===== src/rtl/mips_regfile_param.sv =====
// MIPS general-purpose register file: two combinational read ports with write bypass,
// one write port, optional hardwired zero register, and a one-word-per-cycle dump engine.
module mips_regfile_param #(
    parameter int unsigned DATA_W   = 32,
    parameter int unsigned ADDR_W   = 5,
    parameter bit          ZERO_REG = 1'b1
) (
    input  logic              clk,
    input  logic              rst_n,
    input  logic [ADDR_W-1:0] read_reg_1,
    input  logic [ADDR_W-1:0] read_reg_2,
    output logic [DATA_W-1:0] read_data_1,
    output logic [DATA_W-1:0] read_data_2,
    input  logic [ADDR_W-1:0] write_reg,
    input  logic [DATA_W-1:0] write_data,
    input  logic              signal_reg_write,
    input  logic              dump_start,
    output logic              dump_valid,
    output logic              dump_last,
    output logic [ADDR_W-1:0] dump_index,
    output logic [DATA_W-1:0] dump_data
);

    localparam int unsigned      N        = 1 << ADDR_W;
    localparam logic [ADDR_W-1:0] IDX_ONE  = ADDR_W'(1);
    localparam logic [ADDR_W-1:0] IDX_LAST = ADDR_W'(N - 1);

    typedef enum logic {
        ST_IDLE,
        ST_RUN
    } dump_state_e;

    logic [DATA_W-1:0] regs_q [N];
    logic [DATA_W-1:0] regs_d [N];

    dump_state_e       state_q, state_d;
    logic              dump_valid_q, dump_valid_d;
    logic              dump_last_q, dump_last_d;
    logic [ADDR_W-1:0] dump_index_q, dump_index_d;
    logic [DATA_W-1:0] dump_data_q, dump_data_d;

    logic              write_en;
    logic              load_word;

    assign write_en = signal_reg_write && !(ZERO_REG && write_reg == '0);

    // NOTE: every variable written in an always_comb gets a default first; a path that
    // leaves one unassigned would infer a latch.
    always_comb begin
        regs_d = regs_q;
        if (write_en) begin
            regs_d[write_reg] = write_data;
        end
    end

    // Bypass lets a datapath read the value being written in the same cycle.
    assign read_data_1 = (ZERO_REG && read_reg_1 == '0)                 ? '0         :
                         (signal_reg_write && write_reg == read_reg_1) ? write_data :
                                                                         regs_q[read_reg_1];
    assign read_data_2 = (ZERO_REG && read_reg_2 == '0)                 ? '0         :
                         (signal_reg_write && write_reg == read_reg_2) ? write_data :
                                                                         regs_q[read_reg_2];

    // The dump index register doubles as the word counter while in RUN. The FSM returns
    // to IDLE on the edge that loads the last index so a new dump can follow seamlessly.
    always_comb begin
        state_d      = state_q;
        dump_index_d = '0;
        dump_valid_d = 1'b0;
        dump_last_d  = 1'b0;
        dump_data_d  = '0;
        load_word    = 1'b0;
        unique case (state_q)
            ST_IDLE: begin
                if (dump_start) begin
                    state_d   = ST_RUN;
                    load_word = 1'b1;
                end
            end
            ST_RUN: begin
                dump_index_d = dump_index_q + IDX_ONE;
                load_word    = 1'b1;
                if (dump_index_d == IDX_LAST) begin
                    state_d = ST_IDLE;
                end
            end
            default: state_d = ST_IDLE;
        endcase
        if (load_word) begin
            dump_valid_d = 1'b1;
            dump_last_d  = (dump_index_d == IDX_LAST);
            dump_data_d  = (ZERO_REG && dump_index_d == '0) ? '0 : regs_q[dump_index_d];
        end
    end

    // NOTE: the whole array is reset because the register file must read as zero after
    // reset; this keeps it in flops rather than letting it map onto a RAM macro.
    always_ff @(posedge clk or negedge rst_n) begin
        if (!rst_n) begin
            for (int i = 0; i < int'(N); i++) begin
                regs_q[i] <= '0;
            end
        end else begin
            regs_q <= regs_d;
        end
    end

    // NOTE: state registers use non-blocking assignments so every flop samples the
    // pre-edge values, which is what makes the dump show data committed before the edge.
    always_ff @(posedge clk or negedge rst_n) begin
        if (!rst_n) begin
            state_q      <= ST_IDLE;
            dump_valid_q <= 1'b0;
            dump_last_q  <= 1'b0;
            dump_index_q <= '0;
            dump_data_q  <= '0;
        end else begin
            state_q      <= state_d;
            dump_valid_q <= dump_valid_d;
            dump_last_q  <= dump_last_d;
            dump_index_q <= dump_index_d;
            dump_data_q  <= dump_data_d;
        end
    end

    assign dump_valid = dump_valid_q;
    assign dump_last  = dump_last_q;
    assign dump_index = dump_index_q;
    assign dump_data  = dump_data_q;

endmodule


===== config.mk =====
export PLATFORM = asap7
export DESIGN_NAME = mips_regfile_param
export DESIGN_NICKNAME = d
export VERILOG_FILES = /design/src/rtl/mips_regfile_param.sv
export SDC_FILE = /design/constraint.sdc
export NUM_CORES = 2
export LEC_CHECK = 0
export BUFFER_PORTS_ARGS = -buffer_cell BUFx2_ASAP7_75t_R
export CAP_MARGIN = 15
export CORE_MARGIN = 1
export CORE_UTILIZATION = 55
export CORNER = WC
export CTS_BUF_LIST = BUFx4_ASAP7_75t_R BUFx8_ASAP7_75t_R
export DETAILED_ROUTE_END_ITERATION = 8
export GPL_ROUTABILITY_DRIVEN = 0
export GPL_TIMING_DRIVEN = 0
export PLACE_DENSITY = 0.74
export SLEW_MARGIN = 20
export SYNTH_ARGS = -nofsm -noshare
export SYNTH_HDL_FRONTEND = slang
export SYNTH_SLANG_ARGS = --single-unit
export TNS_END_PERCENT = 100

===== constraint.sdc =====
# times in ps, capacitances in fF
create_clock -name clk -period 1040 [get_ports clk]
set_clock_uncertainty 5 [all_clocks]
set_input_delay 104 -clock clk [delete_from_list [all_inputs] [get_ports clk]]
set_output_delay 104 -clock clk [all_outputs]
set_load 1 [all_outputs]

===== asap7_excerpts/config.mk =====
# From asap7/config.mk (excerpt)
# A value set with ?= is a default, which the design's own settings replace.
export DONT_USE_CELLS          = *x1p*_ASAP7* *xp*_ASAP7*
export DONT_USE_CELLS          += SDF* ICG*
export IO_PLACER_H             ?= M4
export IO_PLACER_V             ?= M5
export MIN_ROUTING_LAYER       ?= M2
export MIN_CLK_ROUTING_LAYER   ?= M4
export MAX_ROUTING_LAYER       ?= M7

===== asap7_excerpts/tech.lef =====
# From asap7/lef/asap7_tech_1x_201209.lef (excerpt)
LAYER M2
  TYPE ROUTING ;
  DIRECTION HORIZONTAL ;
  WIDTH 0.018 ;
  PITCH 0.045 0.036 ;
END M2
LAYER M3
  TYPE ROUTING ;
  DIRECTION VERTICAL ;
  PITCH 0.036 ;
  WIDTH 0.018 ;
END M3
LAYER M4
  TYPE ROUTING ;
  DIRECTION HORIZONTAL ;
  PITCH 0.048 ;
  WIDTH 0.024 ;
END M4
LAYER M5
  TYPE ROUTING ;
  DIRECTION VERTICAL ;
  PITCH 0.048 ;
  WIDTH 0.024 ;
END M5
LAYER M6
  TYPE ROUTING ;
  DIRECTION HORIZONTAL ;
  PITCH 0.064 ;
  WIDTH 0.032 ;
END M6
LAYER M7
  TYPE ROUTING ;
  DIRECTION VERTICAL ;
  PITCH 0.064 ;
  WIDTH 0.032 ;
  TYPE ROUTING ;
  DIRECTION VERTICAL ;
END M7
# From asap7/lef/asap7sc7p5t_28_R_1x_220121a.lef (excerpt)
SITE asap7sc7p5t
  CLASS CORE ;
  SIZE 0.054 BY 0.270 ;
END asap7sc7p5t

===== asap7_excerpts/setRC.tcl =====
# From asap7/setRC.tcl (excerpt)
# kohm/um and fF/um, for estimates until the routed wires are extracted.
set_layer_rc -layer M2 -resistance 4.62311E-02 -capacitance 1.84542E-01
set_layer_rc -layer M3 -resistance 3.63251E-02 -capacitance 1.53955E-01
set_layer_rc -layer M4 -resistance 2.03083E-02 -capacitance 1.89434E-01
set_layer_rc -layer M5 -resistance 1.93005E-02 -capacitance 1.71593E-01
set_layer_rc -layer M6 -resistance 1.18619E-02 -capacitance 1.76146E-01
set_layer_rc -layer M7 -resistance 1.25311E-02 -capacitance 1.47030E-01
set_wire_rc -signal -resistance 3.23151E-02 -capacitance 1.73323E-01
set_wire_rc -clock -resistance 5.13971E-02 -capacitance 1.44549E-01

===== asap7_excerpts/cells.lib =====
/* An excerpt, not the whole library; the values are those that the flow read. Cells: for some kinds
   of gate, the type with the most instances after synthesis. It also covers part of the worst setup
   path after layout. Delay tables are given for some arcs of that path. The other tables are
   samples, cut to their first index points. Units and nominal conditions, the same in each file,
   are given once. Everything else is left out. */
/* asap7/lib/NLDM/asap7sc7p5t_AO_RVT_SS_nldm_211120.lib.gz */
library (asap7sc7p5t_AO_RVT_SS_nldm_211120) {
  delay_model : table_lookup;
  capacitive_load_unit (1,ff);
  leakage_power_unit : "1pW";
  time_unit : "1ps";
  voltage_unit : "1V";
  nom_temperature : 100;
  nom_voltage : 0.63;
  operating_conditions (PVT_0P63V_100C) {
    process : 1;
    temperature : 100;
    voltage : 0.63;
  }
  power_lut_template (power_template_7x7_x1) {
    variable_1 : input_transition_time;
    variable_2 : total_output_net_capacitance;
  }
  cell (AO21x1_ASAP7_75t_R) {
    area : 0.08748;
    leakage_power () {
      value : 1595.57;
    }
    pin (Y) {
      direction : output;
      function : "(A1 * A2) + (B)";
      max_capacitance : 46.08;
      internal_power () {
        related_pin : "B";
        when : "(!A1 * !A2)";
        rise_power (power_template_7x7_x1) {
          index_1 ("5, 10");
          index_2 ("0.72, 1.44");
          values ( \
            "0.0825674, 0.085276", \
            "0.0801757, 0.0829891" \
          );
        }
      }
    }
    pin (A1) {
      direction : input;
      capacitance : 0.514506;
      rise_capacitance : 0.514506;
      fall_capacitance : 0.50706;
    }
    pin (A2) {
      direction : input;
      capacitance : 0.528252;
      rise_capacitance : 0.528014;
      fall_capacitance : 0.528252;
    }
    pin (B) {
      direction : input;
      capacitance : 0.529141;
      rise_capacitance : 0.525341;
      fall_capacitance : 0.529141;
    }
  }
}
/* asap7/lib/NLDM/asap7sc7p5t_INVBUF_RVT_SS_nldm_220122.lib.gz */
library (asap7sc7p5t_INVBUF_RVT_SS_nldm_211120) {
  lu_table_template (delay_template_7x7_x1) {
    variable_1 : input_net_transition;
    variable_2 : total_output_net_capacitance;
  }
  cell (BUFx2_ASAP7_75t_R) {
    area : 0.0729;
    leakage_power () {
      value : 1885.9;
    }
    pin (Y) {
      direction : output;
      function : "A";
      max_capacitance : 92.16;
      timing () {
        related_pin : "A";
        timing_sense : positive_unate;
        timing_type : combinational;
        cell_fall (delay_template_7x7_x1) {
          index_1 ("5, 10, 20, 40, 80, 160, 320");
          index_2 ("1.44, 2.88, 5.76, 11.52, 23.04, 46.08, 92.16");
          values ( \
            "27.6902, 32.3373, 40.2369, 54.6986, 82.7959, 138.678, 250.223", \
            "29.3422, 33.9744, 41.8852, 56.3616, 84.4575, 140.361, 251.908", \
            "32.9584, 37.607, 45.5072, 60.0092, 88.1342, 144.035, 255.588", \
            "39.9892, 44.6455, 52.5143, 66.8659, 94.9252, 150.788, 262.339", \
            "51.0861, 56.051, 64.2226, 78.8034, 106.827, 162.144, 273.686", \
            "65.5947, 71.0918, 79.6918, 94.6481, 122.853, 178.479, 288.892", \
            "84.2326, 90.3932, 99.7744, 115.247, 143.56, 199.475, 310.949" \
          );
        }
      }
    }
    pin (A) {
      direction : input;
      capacitance : 0.5065;
      rise_capacitance : 0.5065;
      fall_capacitance : 0.506375;
    }
  }
}
/* asap7/lib/NLDM/asap7sc7p5t_SEQ_RVT_SS_nldm_220123.lib */
library (asap7sc7p5t_SEQ_RVT_SS_nldm_220123) {
  power_lut_template (passive_power_template_7x1) {
    variable_1 : input_transition_time;
  }
  cell (DFFASRHQNx1_ASAP7_75t_R) {
    area : 0.37908;
    leakage_power () {
      value : 4004.39;
    }
    pin (QN) {
      direction : output;
      function : "IQN";
      max_capacitance : 46.08;
    }
    pin (CLK) {
      direction : input;
      capacitance : 0.433982;
      rise_capacitance : 0.433982;
      fall_capacitance : 0.433396;
      internal_power () {
        when : "(!D * !RESETN * !SETN * !QN)";
        rise_power (passive_power_template_7x1) {
          index_1 ("5, 10");
          values ( \
            "0.212268, 0.210696" \
          );
        }
      }
    }
    pin (D) {
      direction : input;
      capacitance : 0.527811;
      rise_capacitance : 0.527811;
      fall_capacitance : 0.521693;
    }
    pin (RESETN) {
      direction : input;
      capacitance : 0.704025;
      rise_capacitance : 0.704025;
      fall_capacitance : 0.701066;
    }
    pin (SETN) {
      direction : input;
      capacitance : 1.02641;
      rise_capacitance : 1.02641;
      fall_capacitance : 1.0259;
    }
    ff (IQN,IQNN) {
      clear : "!SETN";
      clocked_on : "CLK";
      next_state : "!D";
      preset : "!RESETN";
    }
  }
}
/* asap7/lib/NLDM/asap7sc7p5t_SIMPLE_RVT_SS_nldm_211120.lib.gz */
library (asap7sc7p5t_SIMPLE_RVT_SS_nldm_211120) {
  lu_table_template (delay_template_7x7_x1) {
    variable_1 : input_net_transition;
    variable_2 : total_output_net_capacitance;
  }
  cell (AND2x2_ASAP7_75t_R) {
    area : 0.08748;
    pin (Y) {
      direction : output;
      function : "(A * B)";
      max_capacitance : 92.16;
      timing () {
        related_pin : "B";
        timing_sense : positive_unate;
        timing_type : combinational;
        cell_rise (delay_template_7x7_x1) {
          index_1 ("5, 10, 20, 40, 80, 160, 320");
          index_2 ("1.44, 2.88, 5.76, 11.52, 23.04, 46.08, 92.16");
          values ( \
            "27.9971, 33.6814, 43.6938, 62.556, 99.6417, 173.513, 321.044", \
            "29.6422, 35.3243, 45.3045, 64.2141, 101.282, 175.126, 322.664", \
            "32.8624, 38.5289, 48.544, 67.4141, 104.511, 178.392, 325.949", \
            "39.1545, 44.7979, 54.791, 73.6516, 110.788, 184.788, 332.309", \
            "48.3686, 54.1786, 64.3634, 83.3068, 120.4, 194.307, 341.884", \
            "61.0362, 67.081, 77.093, 96.362, 133.583, 207.427, 354.98", \
            "77.367, 84.0879, 94.6544, 113.627, 150.68, 225.064, 372.528" \
          );
        }
      }
    }
    pin (A) {
      direction : input;
      capacitance : 0.447496;
      rise_capacitance : 0.447496;
      fall_capacitance : 0.437154;
    }
    pin (B) {
      direction : input;
      capacitance : 0.490388;
      rise_capacitance : 0.489888;
      fall_capacitance : 0.490388;
    }
  }
  cell (NOR2x1_ASAP7_75t_R) {
    area : 0.08748;
    leakage_power () {
      value : 1352.53;
    }
    pin (Y) {
      direction : output;
      function : "(!A * !B)";
      max_capacitance : 46.08;
    }
    pin (A) {
      direction : input;
      capacitance : 0.940205;
      rise_capacitance : 0.913092;
      fall_capacitance : 0.940205;
    }
    pin (B) {
      direction : input;
      capacitance : 0.955654;
      rise_capacitance : 0.955654;
      fall_capacitance : 0.953931;
    }
  }
}

After elaboration in Yosys (flattened, before gate mapping):

Index checks and enable logic that the tools add are counted.

* register bits: 1064
* input bits: 51
* output and inout bits: 103
* logic and storage cells: 86

* add/sub/neg operators: 1
* order comparisons: 5
* equality and inequality tests: 4
* mux-type cells: 25
* bitwise operators: 5
* reductions and logical operators: 9

Operators by type and width (number)
* bitwise mux 1024 bit: 1
* binary-select mux 32 bit (select 5 bit): 3
* two-way mux 32 bit: 13
* demux 32 bit (select 5 bit): 1
* greater-or-equal comparator 6 bit (second input constant): 4
* inverter 5 -> 6 bit: 4
* logical NOT 5 bit: 4
* == test 5 bit: 2
* == test 5 bit (second input constant): 2
* < comparator 6 x 1 -> 1 bit (second input constant): 1
* adder 5 x 1 -> 5 bit (second input constant): 1
* two-way mux 5 bit: 1
* logical AND 1 bit: 4
* two-way mux 1 bit: 4
* one-hot mux 1 bit (2 select lines): 2
* logical NOT 1 bit: 1
* inverter 1 bit: 1

Logic depth before layout (Yosys ltp):

* depth after elaboration: 8
* mapped depth: 10
* depth with buffers taken out: 7

Worst setup path before layout:

OpenSTA, ideal clock, no wires.

* kind: input to output
* from: input read_reg_1[1]
* to: output read_data_1[31]
* arrival: 503.2 ps
* required time: 931.0 ps
* path slack: 427.8 ps
* stages on the path: 8
* path buffers: 6
* cells stage by stage: BUFx3 > BUFx2 > BUFx2 > BUFx3 > OR4x1 > BUFx2 > OA211x2 > BUFx2

* longest elaborated chain between the ends: 6
* elaborated cells between the ends (all ways): 9
* those cells by class: 1 x eq/ne; 5 x mux; 1 x bitwise; 2 x reduce/logical

RTL lines
* from (decl): line 10 `input logic [ADDR_W-1:0] read_reg_1,`
* inverter 5 -> 6 bit (not written as such): line 59 `regs_q[read_reg_1];`
* binary-select mux 32 bit (select 5 bit): line 59
* two-way mux 32 bit (not written as such) (2 in series): line 59
* two-way mux 32 bit: line 58 `(signal_reg_write && write_reg == read_reg_1) ? write_data :`
* two-way mux 32 bit (*): line 57 `assign read_data_1 = (ZERO_REG && read_reg_1 == '0) ? '0 :`
* to (decl): line 12 `output logic [DATA_W-1:0] read_data_1,`

Every way passes the cells marked *; elsewhere a longest branch is shown, timed or not. The select of a mux whose other input is x is not followed.

Worst setup path after layout:

* from: input read_reg_1[2]
* to: output read_data_1[28]

Same word-level chain as after synthesis.

Cells and area after synthesis, for the excerpt's cell types:

Cells by type
* AO21x1: number 1437, area of all instances 125.709 sq um
* DFFASRHQNx1: number 1032, area of all instances 391.211 sq um
* NOR2x1: number 1032, area of all instances 90.279 sq um
* BUFx2: number 947, area of all instances 69.036 sq um
* AND2x2: number 338, area of all instances 29.568 sq um
* other types (36): number 4112, area of all instances 402.321 sq um
* total: number 8898, area of all instances 1108.124 sq um

Cell delays on the worst setup path of the routed design:

With extracted wires. A load is pins plus wire; the timer also models wire resistance, so a delay can differ from the table's value at that load.

* kind: input to output
* arrival at the input port: 104.0 ps

Arcs
* BUFx2: arc A->Y, edge in and out fall->fall, wire delay to the input 0.1 ps, slew at the input 0.2 ps, fanout 3, load 3.90 fF, cell delay 32.9 ps, output arrival 137.0 ps
* INVx1: arc A->Y, edge in and out fall->rise, wire delay to the input 1.5 ps, slew at the input 28.7 ps, fanout 10, load 11.39 fF, cell delay 83.7 ps, output arrival 222.2 ps
* AND2x2: arc B->Y, edge in and out rise->rise, wire delay to the input 4.5 ps, slew at the input 177.1 ps, fanout 6, load 14.31 fF, cell delay 106.2 ps, output arrival 332.9 ps
* BUFx2: arc A->Y, edge in and out rise->rise, wire delay to the input 3.0 ps, slew at the input 115.1 ps, fanout 10, load 20.82 fF, cell delay 110.5 ps, output arrival 446.4 ps
* BUFx2: arc A->Y, edge in and out rise->rise, wire delay to the input 3.5 ps, slew at the input 167.7 ps, fanout 10, load 26.82 fF, cell delay 139.9 ps, output arrival 589.8 ps
* AOI22x1: arc B2->Y, edge in and out rise->fall, wire delay to the input 15.0 ps, slew at the input 214.9 ps, fanout 1, load 5.85 fF, cell delay 91.5 ps, output arrival 696.2 ps
* OA211x2: arc A2->Y, edge in and out fall->fall, wire delay to the input 1.8 ps, slew at the input 110.5 ps, fanout 1, load 0.50 fF, cell delay 73.4 ps, output arrival 771.5 ps
* AO32x1: arc A3->Y, edge in and out fall->fall, wire delay to the input 0.0 ps, slew at the input 21.0 ps, fanout 1, load 3.67 fF, cell delay 66.6 ps, output arrival 838.1 ps
* BUFx2: arc A->Y, edge in and out fall->fall, wire delay to the input 1.1 ps, slew at the input 49.5 ps, fanout 1, load 0.62 fF, cell delay 39.9 ps, output arrival 879.1 ps
* BUFx2: arc A->Y, edge in and out fall->fall, wire delay to the input 0.1 ps, slew at the input 12.0 ps, fanout 1, load 1.17 fF, cell delay 29.2 ps, output arrival 908.3 ps

* arrival: 908.4 ps
* required time: 931.0 ps
* path slack: 22.6 ps

==> qor.yml <==
sta:
  holdWs_ps: 1.883
  setup_viol_count_final: 0
  fmax_ghz: 0.9829
  fin_crit_sh_pct: 97.82
  slew_headroom_pct: 20.39
  rsz0062_at_grt: "false"
  period_needed_ps: 1017
  drv_slew: 0
  hold_violations: 0
  tightest_slew_ps: 254.8
global_route:
  grt_pass1_vias: 97381
  grt.total_usage_pct: 35.57
  use_m2_pct: 56.38
  grt_max_degree: 61
  grt_first_pass_wirelength_um: 84940
  grt-busiest-layer: "M2"
  overflow: 0
  use_m4_pct: 32.80
  grtUsagem3_pct: 51.71
critical_path:
  crit_type: "in -> out"
  critPathMaxFanout: 10
  crit_path_end_kind: "primary output"
  r2r-end: "dump_data[11]"
  cp-endpoint: "read_data_1[28]"
  r2r-start: "state_q"
  worstPathRequired_ps: 931
  reg2reg_slack_ps: 225
  worstSetupStartpointType: "input port"
  worst_r2r_path_depth: 9
  cp-startpoint: "read_reg_1[2]"
  critPathArrivalTime_ps: 908
clock_tree:
  clkSinkCount: 1032
  cts_setup_buffers: 0
  h-tree-depth: 3
  clockBufferDepth: 3
  cts_buffers: 121
  holdBufCountCts: 25
  cts_tree: "done"
  clock_latency_ps: 182
  cts-root-buf: "BUFx8"
  clk_pin_slew_ps: 22
power_and_ir_drop:
  power_frac_seq_pct: 27.9
  comb_power_share_pct: 59.0
  vdd_drop_max_mv: 3.860
  switching_share_pct: 48.20
  power.density_nw_per_um2: 4839
  netSwitchingPower_uw: 2843
  p_total_uw: 5899
  p_leak_uw: 11.20
  p_int_uw: 3044
  p_clk_share_pct: 13.1
finish:
  area_growth_pct: 10.00
  fin_cells: 10757
  design_area_um2: 1219
  postLayoutCoreUtil_pct: 61.05
  nets: 10300
  antennaDiodeCount: 0
  layout-drive-gt1-share_pct: 29.83
run:
  maxCapViolCount: 0
floorplan:
  die_area_um2: 2198
  die_w_um: 46.89
  coreArea_um2: 1997
  core.rowCount: 165
  floorplan.initialDensity_pct: 55.50
  ios: 154
  die_h_um: 46.89
drt:
  first_pass_iters: 9
  wl_um: 70020
  drt_iter0_markers: 8718
  antenna_left: 0
  vias: 129808
  drcViolationCount: 30
  viasPerCell: 12.07
  post_drt_wl_per_cell_um: 6.509
outcome:
  violations: "DRC"
  status: "finished, violations left"
synthesis:
  synth_area_um2: 1108
  ys_types: 41
  synth_top_area_share_pct: 35.30
  yosysSeqAreaShare_pct: 35.30
  async_reset_ff_share_pct: 100.0
  synth_top_area_cell: "DFFASRHQNx1"
  synth-seq-cells: 1032
  synth.area.top_cells: "DFFASRHQNx1 35%, AO21x1 11%, OA211x2 9.0%, NOR2x1 8.1%, BUFx2 6.2%"
  yosysWarnings: 1
  avgSynthCellArea_um2: 0.1245
  synth_ff_type: "DFFASRHQNx1"
  syn_inst: 8898
placement:
  dp_hpwl_um: 52490
  portBuffers: 150
  dpl_cell_area_um2: 1184
  place_inst: 10511
hold_path:
  hold_class: "in -> async"
## layer usage
metal / wire (µm) / part of all wire [%] / vias to the layer above
M4: 15960 / 23 / 9505
M5: 9455 / 14 / 4414
M7: 2437 / 3.5 / -
M3: 23130 / 33 / 21188
M2: 13300 / 19 / 59865
M1: - / - / 33002
M6: 5731 / 8.2 / 1834
## flip-flops by register name, summed over array words and instances (netlist names)
name        flops
dump_valid      1
dump_index      5
regs_q        992
dump_data      32
dump_last       1
state_q         1
## critical path, cell delays in order
cell	delay, ps
BUFx2	33
INVx1	84
AND2x2	106
BUFx2	111
BUFx2	140
AOI22x1	92
OA211x2	73
AO32x1	67
BUFx2	40
BUFx2	29
## cell type report
type / instances / area, µm²
sequential: 1032 / 391.2
clock buffer: 189 / 30.08
tie: 1032 / 45.14
fill: 11130 / 777.7
tap: 413 / 12.04
inverter: 533 / 23.34
timing repair buffer: 197 / 21.32
buffer: 985 / 72.36
multi-input combinational: 6347 / 621.2
clock inverter: 29 / 2.333
## power by group through the flow
stage | logic [µW] | registers, µW | clock network [µW]
2_1_floorplan | 2240 | 1440 | 0
3_3_place_gp | 3100 | 1670 | 0
3_5_place_dp | 3140 | 1620 | 0
4_1_cts | 3150 | 1610 | 770
5_1_grt | 3290 | 1630 | 801
6_report | 3480 | 1640 | 774
## through the flow
| step | TNS (ps) | setup slack, ps |
|---|---|---|
| finish | 0 | 22.64 |
| global route | 0 | 107.0 |
| CTS | 0 | 131.1 |
| detailed placement | 0 | 131.9 |
| global placement | -2438870 | -2611 |
| floorplan | 0 | 427.8 |
## kinds of logic after synthesis
family,count (synthesis),share of synthesized area [%]
flip-flops,1032,35.30
buffers and inverters,1518,8.637
AO/OA/AOI/OAI,3189,30.73
other,1,0.003947
XOR/XNOR,5,0.07237
AND/OR/NAND/NOR,3153,25.26
## cells in the final DEF (no fill, tap or decap), types with 149 or more instances in the layout
| cell | n |
|---|---|
| OR4x1 | 157 |
| INVx1 | 531 |
| DFFASRHQNx1 | 1032 |
| OA21x2 | 329 |
| OR3x1 | 218 |
| BUFx8 | 149 |
| AO221x1 | 243 |
| AO21x1 | 1437 |
| OA211x2 | 856 |
| BUFx2 | 1121 |
| AND3x1 | 516 |
| TIEHIx1 | 1032 |
| NOR2x1 | 1032 |
| NAND2x1 | 749 |
| AND2x2 | 338 |
## cell usage after synthesis, types with 18 or more instances
cell	n
AND4x1	18
OA211x2	856
BUFx3	38
NOR2x1	1032
OR3x1	218
OR4x1	157
AOI22x1	32
OA21x2	329
AO22x1	29
NAND2x1	749
OR2x2	101
AND3x1	516
BUFx2	947
DFFASRHQNx1	1032
OA33x2	18
AO32x1	77
INVx1	531
AOI211x1	51
AO21x1	1437
AND2x2	338
OAI21x1	55
AO221x1	243
## worst min-delay path by stage
stage	from	to	slack, ps	cells after the start
finish	rst_n	regs_q[746]	2	4
global route	rst_n	regs_q[763]	0.9	4
CTS	write_data[25]	regs_q[25]	0.6	2
detailed placement	regs_q[943]	regs_q[943]	109	2
global placement	regs_q[931]	regs_q[931]	109	2
floorplan	rst_n	dump_data[0]	71	0
Power figures use the tool's default switching activity.
